### config.mk
export PLATFORM = asap7
export DESIGN_NAME = conv_8_32_packer
export DESIGN_NICKNAME = d
export VERILOG_FILES = /design/src/rtl/conv_8_32_packer.sv
export SDC_FILE = /design/constraint.sdc
export NUM_CORES = 1
export LEC_CHECK = 0
export ABC_AREA = 1
export BUFFER_PORTS_ARGS = -buffer_cell BUFx2_ASAP7_75t_R
export CORE_ASPECT_RATIO = 1.2
export CORE_MARGIN = 1
export CORE_UTILIZATION = 50
export CORNER = TC
export CTS_CLUSTER_SIZE = 28
export DETAILED_ROUTE_END_ITERATION = 10
export PLACE_DENSITY = 0.76
export SETUP_SLACK_MARGIN = 2.0
export SYNTH_ARGS = -nofsm -noshare
export SYNTH_HDL_FRONTEND = slang
export SYNTH_SLANG_ARGS = --single-unit
### constraint.sdc
# times in ps, capacitances in fF
create_clock -name i_clk -period 197 [get_ports i_clk]
set_input_delay 59.1 -clock i_clk [delete_from_list [all_inputs] [get_ports i_clk]]
set_output_delay 59.1 -clock i_clk [all_outputs]
set_load 2 [all_outputs]
### src/rtl/conv_8_32_packer.sv
// Byte-to-word packer: gathers four valid bytes, MSB byte first, into one 32-bit word.
// Optionally holds a partial word across valid gaps. Otherwise it aborts the word and flags it.
module conv_8_32_packer #(
   parameter bit GAP_TOLERANT = 1'b0,
   parameter int CNT_W        = 8
) (
   input  logic             i_clk,
   input  logic             i_reset_L,
   input  logic             i_valid_in,
   input  logic [7:0]       i_data_in,
   output logic             o_valid_out,
   output logic [31:0]      o_data_out,
   output logic             o_abort_err,
   output logic [CNT_W-1:0] o_word_count
);

   typedef enum logic {
      IDLE,
      COLLECT
   } state_t;

   state_t           r_state;
   logic [1:0]       r_index;
   logic [23:0]      r_partial;
   logic [31:0]      r_dataOut;
   logic             r_validOut;
   logic             r_abortErr;
   logic [CNT_W-1:0] r_wordCount;

   // r_partial holds bytes 0..2. The 4th byte goes straight into the output word.
   always_ff @(posedge i_clk or negedge i_reset_L) begin
      if (!i_reset_L) begin
         r_state     <= IDLE;
         r_index     <= 2'd0;
         r_partial   <= 24'd0;
         r_dataOut   <= 32'd0;
         r_validOut  <= 1'b0;
         r_abortErr  <= 1'b0;
         r_wordCount <= '0;
      end else begin
         r_validOut <= 1'b0;
         r_abortErr <= 1'b0;
         case (r_state)
            IDLE: begin
               if (i_valid_in) begin
                  r_partial[23:16] <= i_data_in;
                  r_index          <= 2'd1;
                  r_state          <= COLLECT;
               end
            end
            COLLECT: begin
               if (i_valid_in) begin
                  if (r_index == 2'd3) begin
                     r_dataOut   <= {r_partial, i_data_in};
                     r_validOut  <= 1'b1;
                     r_wordCount <= r_wordCount + 1'b1;
                     r_index     <= 2'd0;
                     r_partial   <= 24'd0;
                     r_state     <= IDLE;
                  end else begin
                     case (r_index)
                        2'd1:    r_partial[15:8] <= i_data_in;
                        2'd2:    r_partial[7:0]  <= i_data_in;
                        default: r_partial[23:16] <= i_data_in;
                     endcase
                     r_index <= r_index + 2'd1;
                  end
               end else if (!GAP_TOLERANT) begin
                  r_abortErr <= 1'b1;
                  r_index    <= 2'd0;
                  r_partial  <= 24'd0;
                  r_state    <= IDLE;
               end
            end
            default: r_state <= IDLE;
         endcase
      end
   end

   assign o_valid_out  = r_validOut;
   assign o_data_out   = r_dataOut;
   assign o_abort_err  = r_abortErr;
   assign o_word_count = r_wordCount;

endmodule
==> run_results.csv, run 1 <==
group,metric,value,unit
outcome,status,"finished with violations",
outcome,violations,"setup timing",
setup_path,crit_fanout,2,
power,p_per_area,20700,nW/um^2
synthesis,yosysTopAreaCellShare,0.573,
global_route,grt_use_total,0.0905,
global_route,grt_start_max_net_pins,25,
timing,skew,6.01,ps
clock_network,clockRootBuffer,"BUFx2",
global_route,overflow,0,
layout,seq_area,26.2,um^2
timing,rsz0062_at_grt,"true",
setup_path,critPathTopFamily,"flip-flops",
global_route,grt_pass1_wl,1500,um
routing,viasPerCell,5.64,
synthesis,synth_area_leaders,"DFFASRHQNx1 57%, NOR2x1 12%, AO21x1 11%",
synthesis,synthCells,297,
synthesis,syn-mean-instance-area,0.154,um^2
place,dp_cells,503,
timing,worst_slack,-44.7,ps
place,post-place-ws,-38.5,ps
setup_path,worstPathRequired,138,ps
routing,num_vias,3282,
setup_path,worstSetupStartpointType,"flop",
synthesis,ys_seq_area_frac,0.573,
die,die_h,12.5,um
routing,detail_route.wl_per_cell,1.61,um
routing,routed_wl,935,um
clock_network,clock_latency,65,ps
synthesis,yosysWarnings,1,
power,p_leak,56.6,nW
synthesis,syn_area,45.7,um^2
layout,n_fill_cell,405,
die,fp.coreArea,89.2,um^2
die,core.rowCount,38,
worst_hold_path,min_path_type,"primary input to async pin",
power,ir_drop,5.90,mV
timing,hold_violations,0,
layout,final_cell_count_no_fill,582,
layout,design_area,67.0,um^2
die,io_pins,53,
layout,multi_input_area,17.3,um^2
clock_network,clock_sinks,69,
routing,drtAntennaViolNets,0,
job,maxCapViolCount,0,
clock_network,cts_tree,"built",
place,gp_congestion,0.514,
setup_path,arrival,183,ps
power,power.total,1.38,mW
layout,fin_util,0.751,
clock_network,cts_htree_levels,3,
timing,period_share,1.23,
setup_path,cp.buffers_inverters,3,
layout,insertedDiodeCount,0,
timing,tightest_slew,85.5,ps
die,die_area,134,um^2
layout,drive_gt1_frac,0.415,
clock_network,clk_path_buf_depth,2,
synthesis,ys_types,22,
setup_path,cp-end-kind,"primary output",
die,dieWidth,10.7,um
place,place_area,55.6,um^2
setup_path,cp_slowest_cell,"DFFASRHQNx1",
layout,nets,512,
synthesis,yosys.area.top_type,"DFFASRHQNx1",
timing,setup_viol,108,
place,hpwl,588,um
clock_network,cts_inserted_buffers,9,
routing,first_iter_violations,71,
timing,slew_headroom,0.733,
setup_path,r2r_slack,-35,ps
setup_path,critical-path-max-stage-delay,68,ps
routing,firstDrtPassIters,3,
timing,period_needed,242,ps
die,initial_utilization,0.512,
global_route,first_global_vias,3154,
routing,drc,0,
layout,mostFrequentLayoutCells,"100 x BUFx3, 69 x DFFASRHQNx1, 69 x TIEHIx1",
setup_path,path_class,"flop to primary output",
timing,fmax,4.14,GHz
timing,slew_viol_final,0,
layout,final_common_cell,"BUFx3",
place,port_buffers,52,
setup_path,crit_chain,"BUFx3 -> INVx3 -> BUFx6f",
synthesis,synth_seq_cells,69,
clock_network,clk_pin_slew,33,ps
layout,layout-area-overhead-vs-synth,46.7,%
==> flip-flops by register name, summed over array words and instances (netlist names) <==
signal,flops
r_state,1
r_index,2
o_data_out,32
r_partial,24
o_valid_out,1
o_word_count,8
o_abort_err,1
==> repair_timing <==
item	in CTS	in global routing
gates resized for setup	101	19
gates cloned	11	0
endpoints found under the setup margin	107	108
setup buffers	37	16
hold endpoints to repair	10	0
hold buffers	1	0
pin swaps	15	20
==> worst paths after layout <==
| check | from | end | cells after the start |
|---|---|---|---|
| worst max-delay path | o_word_count[2] | o_word_count[2] | 3 |
| worst min-delay path | i_reset_L | o_data_out[25] | 2 |
| worst max register to register | r_state | r_partial[2] | 7 |
| worst min register to register | r_partial[19] | r_partial[19] | 1 |
| max in group asynchronous | i_reset_L | o_data_out[5] | 3 |
| min in group i_clk | i_valid_in | r_index[0] | 3 |
==> cells by family after synthesis <==
kind of cell,share of synthesized area
and+or+nand+nor,0.155
AOI/OAI and AO/OA,0.156
buffers and inverters,0.0936
DFF,0.573
xor gates and xnor gates,0.0214
other,0.000958
==> final cells by class <==
cell class,count,area share
clock buffers,15,0.0242
clock inverters,1,0.00131
inverters,58,0.0413
multi-input cells,157,0.259
flip-flops and latches,69,0.390
well taps,76,0.0331
tie cells,69,0.0450
repair buffers,137,0.206
==> worst register-to-register path, stage delays in order, from the launching register on <==
cell and delay [ps]:
DFFASRHQNx1 72, BUFx3 27, BUFx6f 17, NOR2x2 8
AO21x1 29, BUFx6f 29, NOR2x2 15, AO21x1 17
==> power breakdown <==
part           switching, mW  internal (mW)  total (mW)
Sequential            0.0545          0.454       0.509
Clock                  0.141          0.142       0.283
Combinational          0.273          0.319       0.592
Total                  0.468          0.916        1.38
==> through the flow <==
step / hold slack [ps] / TNS, ps
2_1_floorplan: 37.9 / -659
3_3_place_gp: 60.0 / -1220
3_5_place_dp: 59.0 / -1389
4_1_cts: 8.45 / -2126
5_1_grt: 5.27 / -2922
6_report: 9.75 / -2203
==> metal layers <==
layer / share of wire / wire [um] / track usage / up-vias
M6: 0 / 0 / 0 / 0
M4: 0.077 / 72 / 0.0269 / 44
M2: 0.33 / 308 / 0.183 / 1815
M3: 0.55 / 514 / 0.195 / 179
M1: - / - / - / 1244
M7: 0 / 0 / 0 / -
M5: 0.043 / 40 / 0.0386 / 0
==> synthesized netlist by cell type <==
cell	instances
INVx3	1
BUFx2	5
BUFx6f	6
NOR2x2	3
NOR3x1	1
XOR2x2	5
AOI21x1	5
TIEHIx1	1
NAND2x2	1
AO21x1	59
NOR2x1	64
NAND2x1	5
XOR2x1	1
NOR3x2	1
AO22x1	1
BUFx3	1
OA21x2	1
INVx1	57
OAI22x1	8
BUFx12f	1
DFFASRHQNx1	69
BUFx4f	1
(Power assumes the default switching activity.)
==> run 2, diff against run 1 <==
- ABC_AREA: 1 -> default
==> run_results.csv, run 2 <==
group,metric,value,unit
outcome,status,"finished with violations",
outcome,violations,"setup timing",
layout,multi_input_area,14.8,um^2
routing,viasPerCell,5.76,
timing,period_share,1.23,
setup_path,crit_fanout,3,
synthesis,synthArstFlopShare,1.00,
clock_network,clk_pin_slew,30,ps
synthesis,synth_commonest_cells,"70 x INVx1, 69 x DFFASRHQNx1, 24 x NAND2x1, 24 x OA21x2",
layout,design_area,64.2,um^2
power,p_per_area,23900,nW/um^2
routing,routed_wl,903,um
layout,fin_util,0.763,
layout,nets,483,
global_route,grtUsagem2,0.185,
worst_hold_path,min_path_type,"primary input to async pin",
setup_path,worstSetupStartpointType,"flop",
timing,holdWs,11.6,ps
global_route,gr-usage-m3,0.182,
global_route,overflow,0,
timing,period_needed,242,ps
layout,n_fill_cell,376,
place,post-place-ws,-53.6,ps
timing,slew_headroom,0.780,
synthesis,ys_types,24,
die,die_h,12.1,um
global_route,grt_pass1_wl,1420,um
setup_path,worstPathRequired,138,ps
job,maxCapViolCount,0,
clock_network,clock_sinks,69,
clock_network,cts_tree,"built",
global_route,busiest_layer,"M2",
synthesis,synth.most_common_cell,"INVx1",
setup_path,arrival,183,ps
die,core.rowCount,37,
power,p_leak,53.1,nW
clock_network,clk_path_buf_depth,2,
routing,drc,0,
die,initial_utilization,0.510,
synthesis,syn_area,42.9,um^2
synthesis,syn-mean-instance-area,0.158,um^2
setup_path,path_class,"flop to primary output",
place,hpwl,548,um
synthesis,synth_flop_cell,"DFFASRHQNx1",
layout,final_common_cell,"BUFx3",
die,die_area,127,um^2
routing,drtAntennaViolNets,0,
timing,hold_violations,0,
synthesis,yosysWarnings,1,
timing,setup_viol,98,
setup_path,cp-end-kind,"primary output",
global_route,use_m4,0.0273,
clock_network,clockRootBuffer,"BUFx2",
synthesis,synthCells,272,
clock_network,clock_latency,64,ps
layout,seq_area,26.2,um^2
synthesis,yosys.area.top_type,"DFFASRHQNx1",
global_route,grt_use_total,0.0877,
routing,num_vias,3160,
place,gp_congestion,0.520,
layout,mostFrequentLayoutCells,"96 x BUFx3, 69 x DFFASRHQNx1, 69 x TIEHIx1",
die,io_pins,53,
clock_network,cts_inserted_buffers,9,
place,port_buffers,52,
synthesis,yosysTopAreaCellShare,0.610,
timing,rsz0062_at_grt,"true",
layout,layout-area-overhead-vs-synth,49.7,%
global_route,first_global_vias,2991,
die,fp.coreArea,84.2,um^2
place,place_area,52.8,um^2
layout,final_cell_count_no_fill,549,
routing,firstDrtPassIters,2,
clock_network,cts_htree_levels,3,
power,power.total,1.53,mW
global_route,grt_start_max_net_pins,33,
synthesis,synth_seq_cells,69,
power,ir_drop,6.58,mV
timing,worst_slack,-45.3,ps
timing,finalSetupTns,-2135,ps
place,dp_cells,473,
synthesis,ys_seq_area_frac,0.610,
layout,drive_gt1_frac,0.484,
die,dieWidth,10.5,um
routing,detail_route.wl_per_cell,1.64,um
layout,largest_reg_flops,32,
synthesis,synth_area_leaders,"DFFASRHQNx1 61%, INVx1 7.1%, OA21x2 5.7%",
routing,first_iter_violations,106,
layout,insertedDiodeCount,0,
timing,fmax,4.13,GHz
timing,tightest_slew,70.3,ps
timing,skew,5.72,ps
timing,slew_viol_final,0,
==> run 2: cell types whose count changed in the layout (fill, tap and decap cells not counted), moves of 8 or more <==
cell,before,now
INVx1,46,63
AO22x2,1,12
AO32x1,0,8
AND2x4,0,10
NOR2x1,34,2
NAND2x2,2,18
AO21x1,59,14
OA21x2,2,24
NOR2x2,33,0
OAI22x1,8,0
==> run 2: worst max-delay path: stages (launching register included) <==
cell and delay [ps]:
DFFASRHQNx1 67, BUFx3 27, INVx2 10, BUFx6f 16
==> run 2: worst paths after layout <==
check / from / to / slack (ps) / cells past startpoint
setup / recovery: o_word_count[1] / o_word_count[1] / -45 / 3
hold / removal: i_reset_L / o_data_out[22] / 12 / 2
setup reg to reg: r_index[1] / o_word_count[6] / -40 / 4
hold reg to reg: r_partial[20] / o_data_out[28] / 65 / 2
max in group asynchronous: i_reset_L / o_data_out[12] / 108 / 3
min in group i_clk: i_data_in[4] / r_partial[12] / 19 / 2
==> run 2: power breakdown <==
group          total, mW  internal, mW  switching [mW]  leakage (nW)
clock              0.260         0.127           0.133          1.77
sequential         0.575         0.524          0.0508          11.6
combinational      0.697         0.410           0.287          39.7
total               1.53          1.06           0.471          53.1
==> run 2: area by class of cell <==
type / instances / share of cell area
tap: 74 / 0.0336
sequential: 69 / 0.407
timing repair inverter: 1 / 0.00182
timing repair buffer: 129 / 0.205
inverter: 71 / 0.0506
clock buffer: 14 / 0.0232
tie: 69 / 0.0470
multi-input combinational: 122 / 0.231
==> run 2: logic make-up after synthesis <==
group,after synthesis,synth area share
xor gates and xnor gates,7,0.0269
other,1,0.00102
DFF,69,0.610
and+or+nand+nor,48,0.100
AOI/OAI and AO/OA,66,0.166
buffers and inverters,81,0.0962
==> run 2: repair_timing <==
action | 4_1_cts | 5_1_grt
pin swaps | 20 | 19
hold endpoints to repair | 13 | 0
setup endpoints to repair | 108 | 107
gates resized for setup | 94 | 42
setup buffers | 35 | 22
hold buffers | 1 | 0
cloned | 7 | 1
==> run 2: layer usage <==
metal	wire length, um	part of all wire
M2	298	0.33
M3	479	0.53
M4	81	0.090
M5	43	0.048
M6	0	0
M7	0	0
==> run 3, diff against run 2 <==
==> constraint.sdc (replaced) <==
# times in ps, capacitances in fF
create_clock -name i_clk -period 197 [get_ports i_clk]
set_input_delay 39.4 -clock i_clk [delete_from_list [all_inputs] [get_ports i_clk]]
set_output_delay 39.4 -clock i_clk [all_outputs]
set_load 2 [all_outputs]
==> run_results.csv, run 3 (synthesis results as in run 2) <==
group,metric,value,unit
setup_path,cp-end-kind,"flop",
timing,worst_slack,-34.5,ps
routing,drtAntennaViolNets,0,
die,die_h,12.1,um
place,dp_cells,474,
global_route,grt_start_max_net_pins,35,
routing,wl_m3,460,um
clock_network,cts_htree_levels,3,
clock_network,clk_pin_slew,31,ps
global_route,overflow,0,
setup_path,worstSetupStartpointType,"flop",
global_route,grt_pass1_wl,1380,um
place,gp_congestion,0.517,
clock_network,clock_latency,63,ps
routing,viasPerCell,5.72,
routing,num_vias,3192,
setup_path,r2r-start,"r_state",
global_route,first_global_vias,3035,
die,dieWidth,10.5,um
clock_network,clk_path_buf_depth,2,
power,ir_drop,7.73,mV
clock_network,clock_sinks,69,
timing,rsz0062_at_grt,"true",
routing,first_iter_violations,61,
timing,slew_headroom,0.809,
power,p_leak,48.6,nW
place,hpwl,557,um
timing,slew_viol_final,0,
global_route,grt_use_total,0.0858,
timing,tightest_slew,61.2,ps
die,initial_utilization,0.510,
timing,holdWs,9.07,ps
setup_path,ff2ff_path_depth,4,
setup_path,path_depth,4,
layout,insertedDiodeCount,0,
clock_network,cts_inserted_buffers,9,
die,die_area,127,um^2
routing,wl_m2,290,um
power,p_per_area,24400,nW/um^2
layout,final_cell_count_no_fill,558,
timing,finalSetupTns,-1275,ps
timing,skew,5.09,ps
layout,layout-area-overhead-vs-synth,46.2,%
job,maxCapViolCount,0,
routing,firstDrtPassIters,3,
place,post-place-ws,-30.3,ps
setup_path,worstPathRequired,244,ps
worst_hold_path,min_path_type,"primary input to flop",
die,core.rowCount,37,
setup_path,path_class,"flop to flop",
setup_path,critPathTopFamily,"simple AND/OR/NAND/NOR gates",
timing,period_share,1.18,
place,port_buffers,52,
routing,routed_wl,892,um
setup_path,r2r_end,"o_word_count[6]",
setup_path,crit_chain,"OR4x2 -> BUFx6f -> OR4x1 -> XNOR2x2",
clock_network,clockRootBuffer,"BUFx2",
layout,largest_reg_flops,32,
setup_path,r2r_slack,-35,ps
routing,dr_wl_m4,86,um
setup_path,cp.buffers_inverters,1,
layout,drive_gt1_frac,0.459,
routing,detail_route.wl_per_cell,1.60,um
die,fp.coreArea,84.2,um^2
die,io_pins,53,
setup_path,critical-path-max-stage-delay,67,ps
routing,drc,0,
outcome,violations,"setup timing",
place,place_area,52.8,um^2
setup_path,startpoint,"r_state",
setup_path,arrival,278,ps
layout,final_common_cell,"BUFx3",
setup_path,cp-endpoint,"o_word_count[6]",
timing,setup_viol,99,
layout,mostFrequentLayoutCells,"100 x BUFx3, 69 x DFFASRHQNx1, 69 x TIEHIx1",
layout,nets,491,
outcome,status,"finished with violations",
layout,design_area,62.7,um^2
timing,period_needed,232,ps
timing,fmax,4.32,GHz
setup_path,crit_fanout,6,
setup_path,cp_slowest_cell,"DFFASRHQNx1",
clock_network,cts_tree,"built",
timing,hold_violations,0,
run 3: cell count changes in the layout (fill, tap and decap cells not counted), sizes merged:
cell | previous run | this run
BUF | 143 | 153
INV | 72 | 71
run 3: how the worst min path moves through the flow:
stage	depth (start not counted)	slack [ps]	to	from
3_3_place_gp	1	49	o_data_out[22]	i_reset_L
6_report	4	9	r_state	i_valid_in
2_1_floorplan	0	18	o_abort_err	i_reset_L
3_5_place_dp	1	49	o_data_out[22]	i_reset_L
5_1_grt	4	4	r_state	i_valid_in
4_1_cts	3	4	o_word_count[2]	i_reset_L
run 3: report_power, final:
part / internal (mW) / switching [mW] / total (mW)
sequential: 0.524 / 0.0443 / 0.568
combinational: 0.417 / 0.288 / 0.705
clock: 0.120 / 0.136 / 0.256
total: 1.06 / 0.469 / 1.53
run 3: repair_timing:
item | 4_1_cts | 5_1_grt
hold buffers | 10 | 1
setup buffers | 35 | 20
hold endpoints to repair | 32 | 8
pin swaps | 25 | 12
gates resized for setup | 62 | 27
cloned | 1 | 3
endpoints found under the setup margin | 107 | 107
run 3: cell type report:
type	count	area (um^2)
clock buffers	15	1.46
fillers	405	21.4
inverters	71	3.28
multi-input cells	122	13.5
flip-flops and latches	69	26.2
well taps	74	2.16
tie cells	69	3.02
repair buffers	138	13.2
run 3: worst min-delay path, stage by stage:
cell and delay, ps:
BUFx2 16, INVx1 9, BUFx3 18, AOI21x1 8
run 3: metrics by stage:
step	util	total power, mW
final	0.745	1.53
after detailed placement	0.627	1.05
after CTS	0.709	1.47
after global routing	0.745	1.58
after global placement	0.627	1.04
after floorplan	-	0.875
run 3: per-layer routing:
| metal | vias up | track usage | part of all wire |
|---|---|---|---|
| M1 | 1195 | - | - |
| M2 | 1704 | 0.176 | 0.33 |
| M3 | 241 | 0.176 | 0.52 |
| M4 | 52 | 0.0266 | 0.096 |
| M5 | 0 | 0.0448 | 0.061 |
| M6 | 0 | 0 | 0 |
| M7 | - | 0 | 0 |
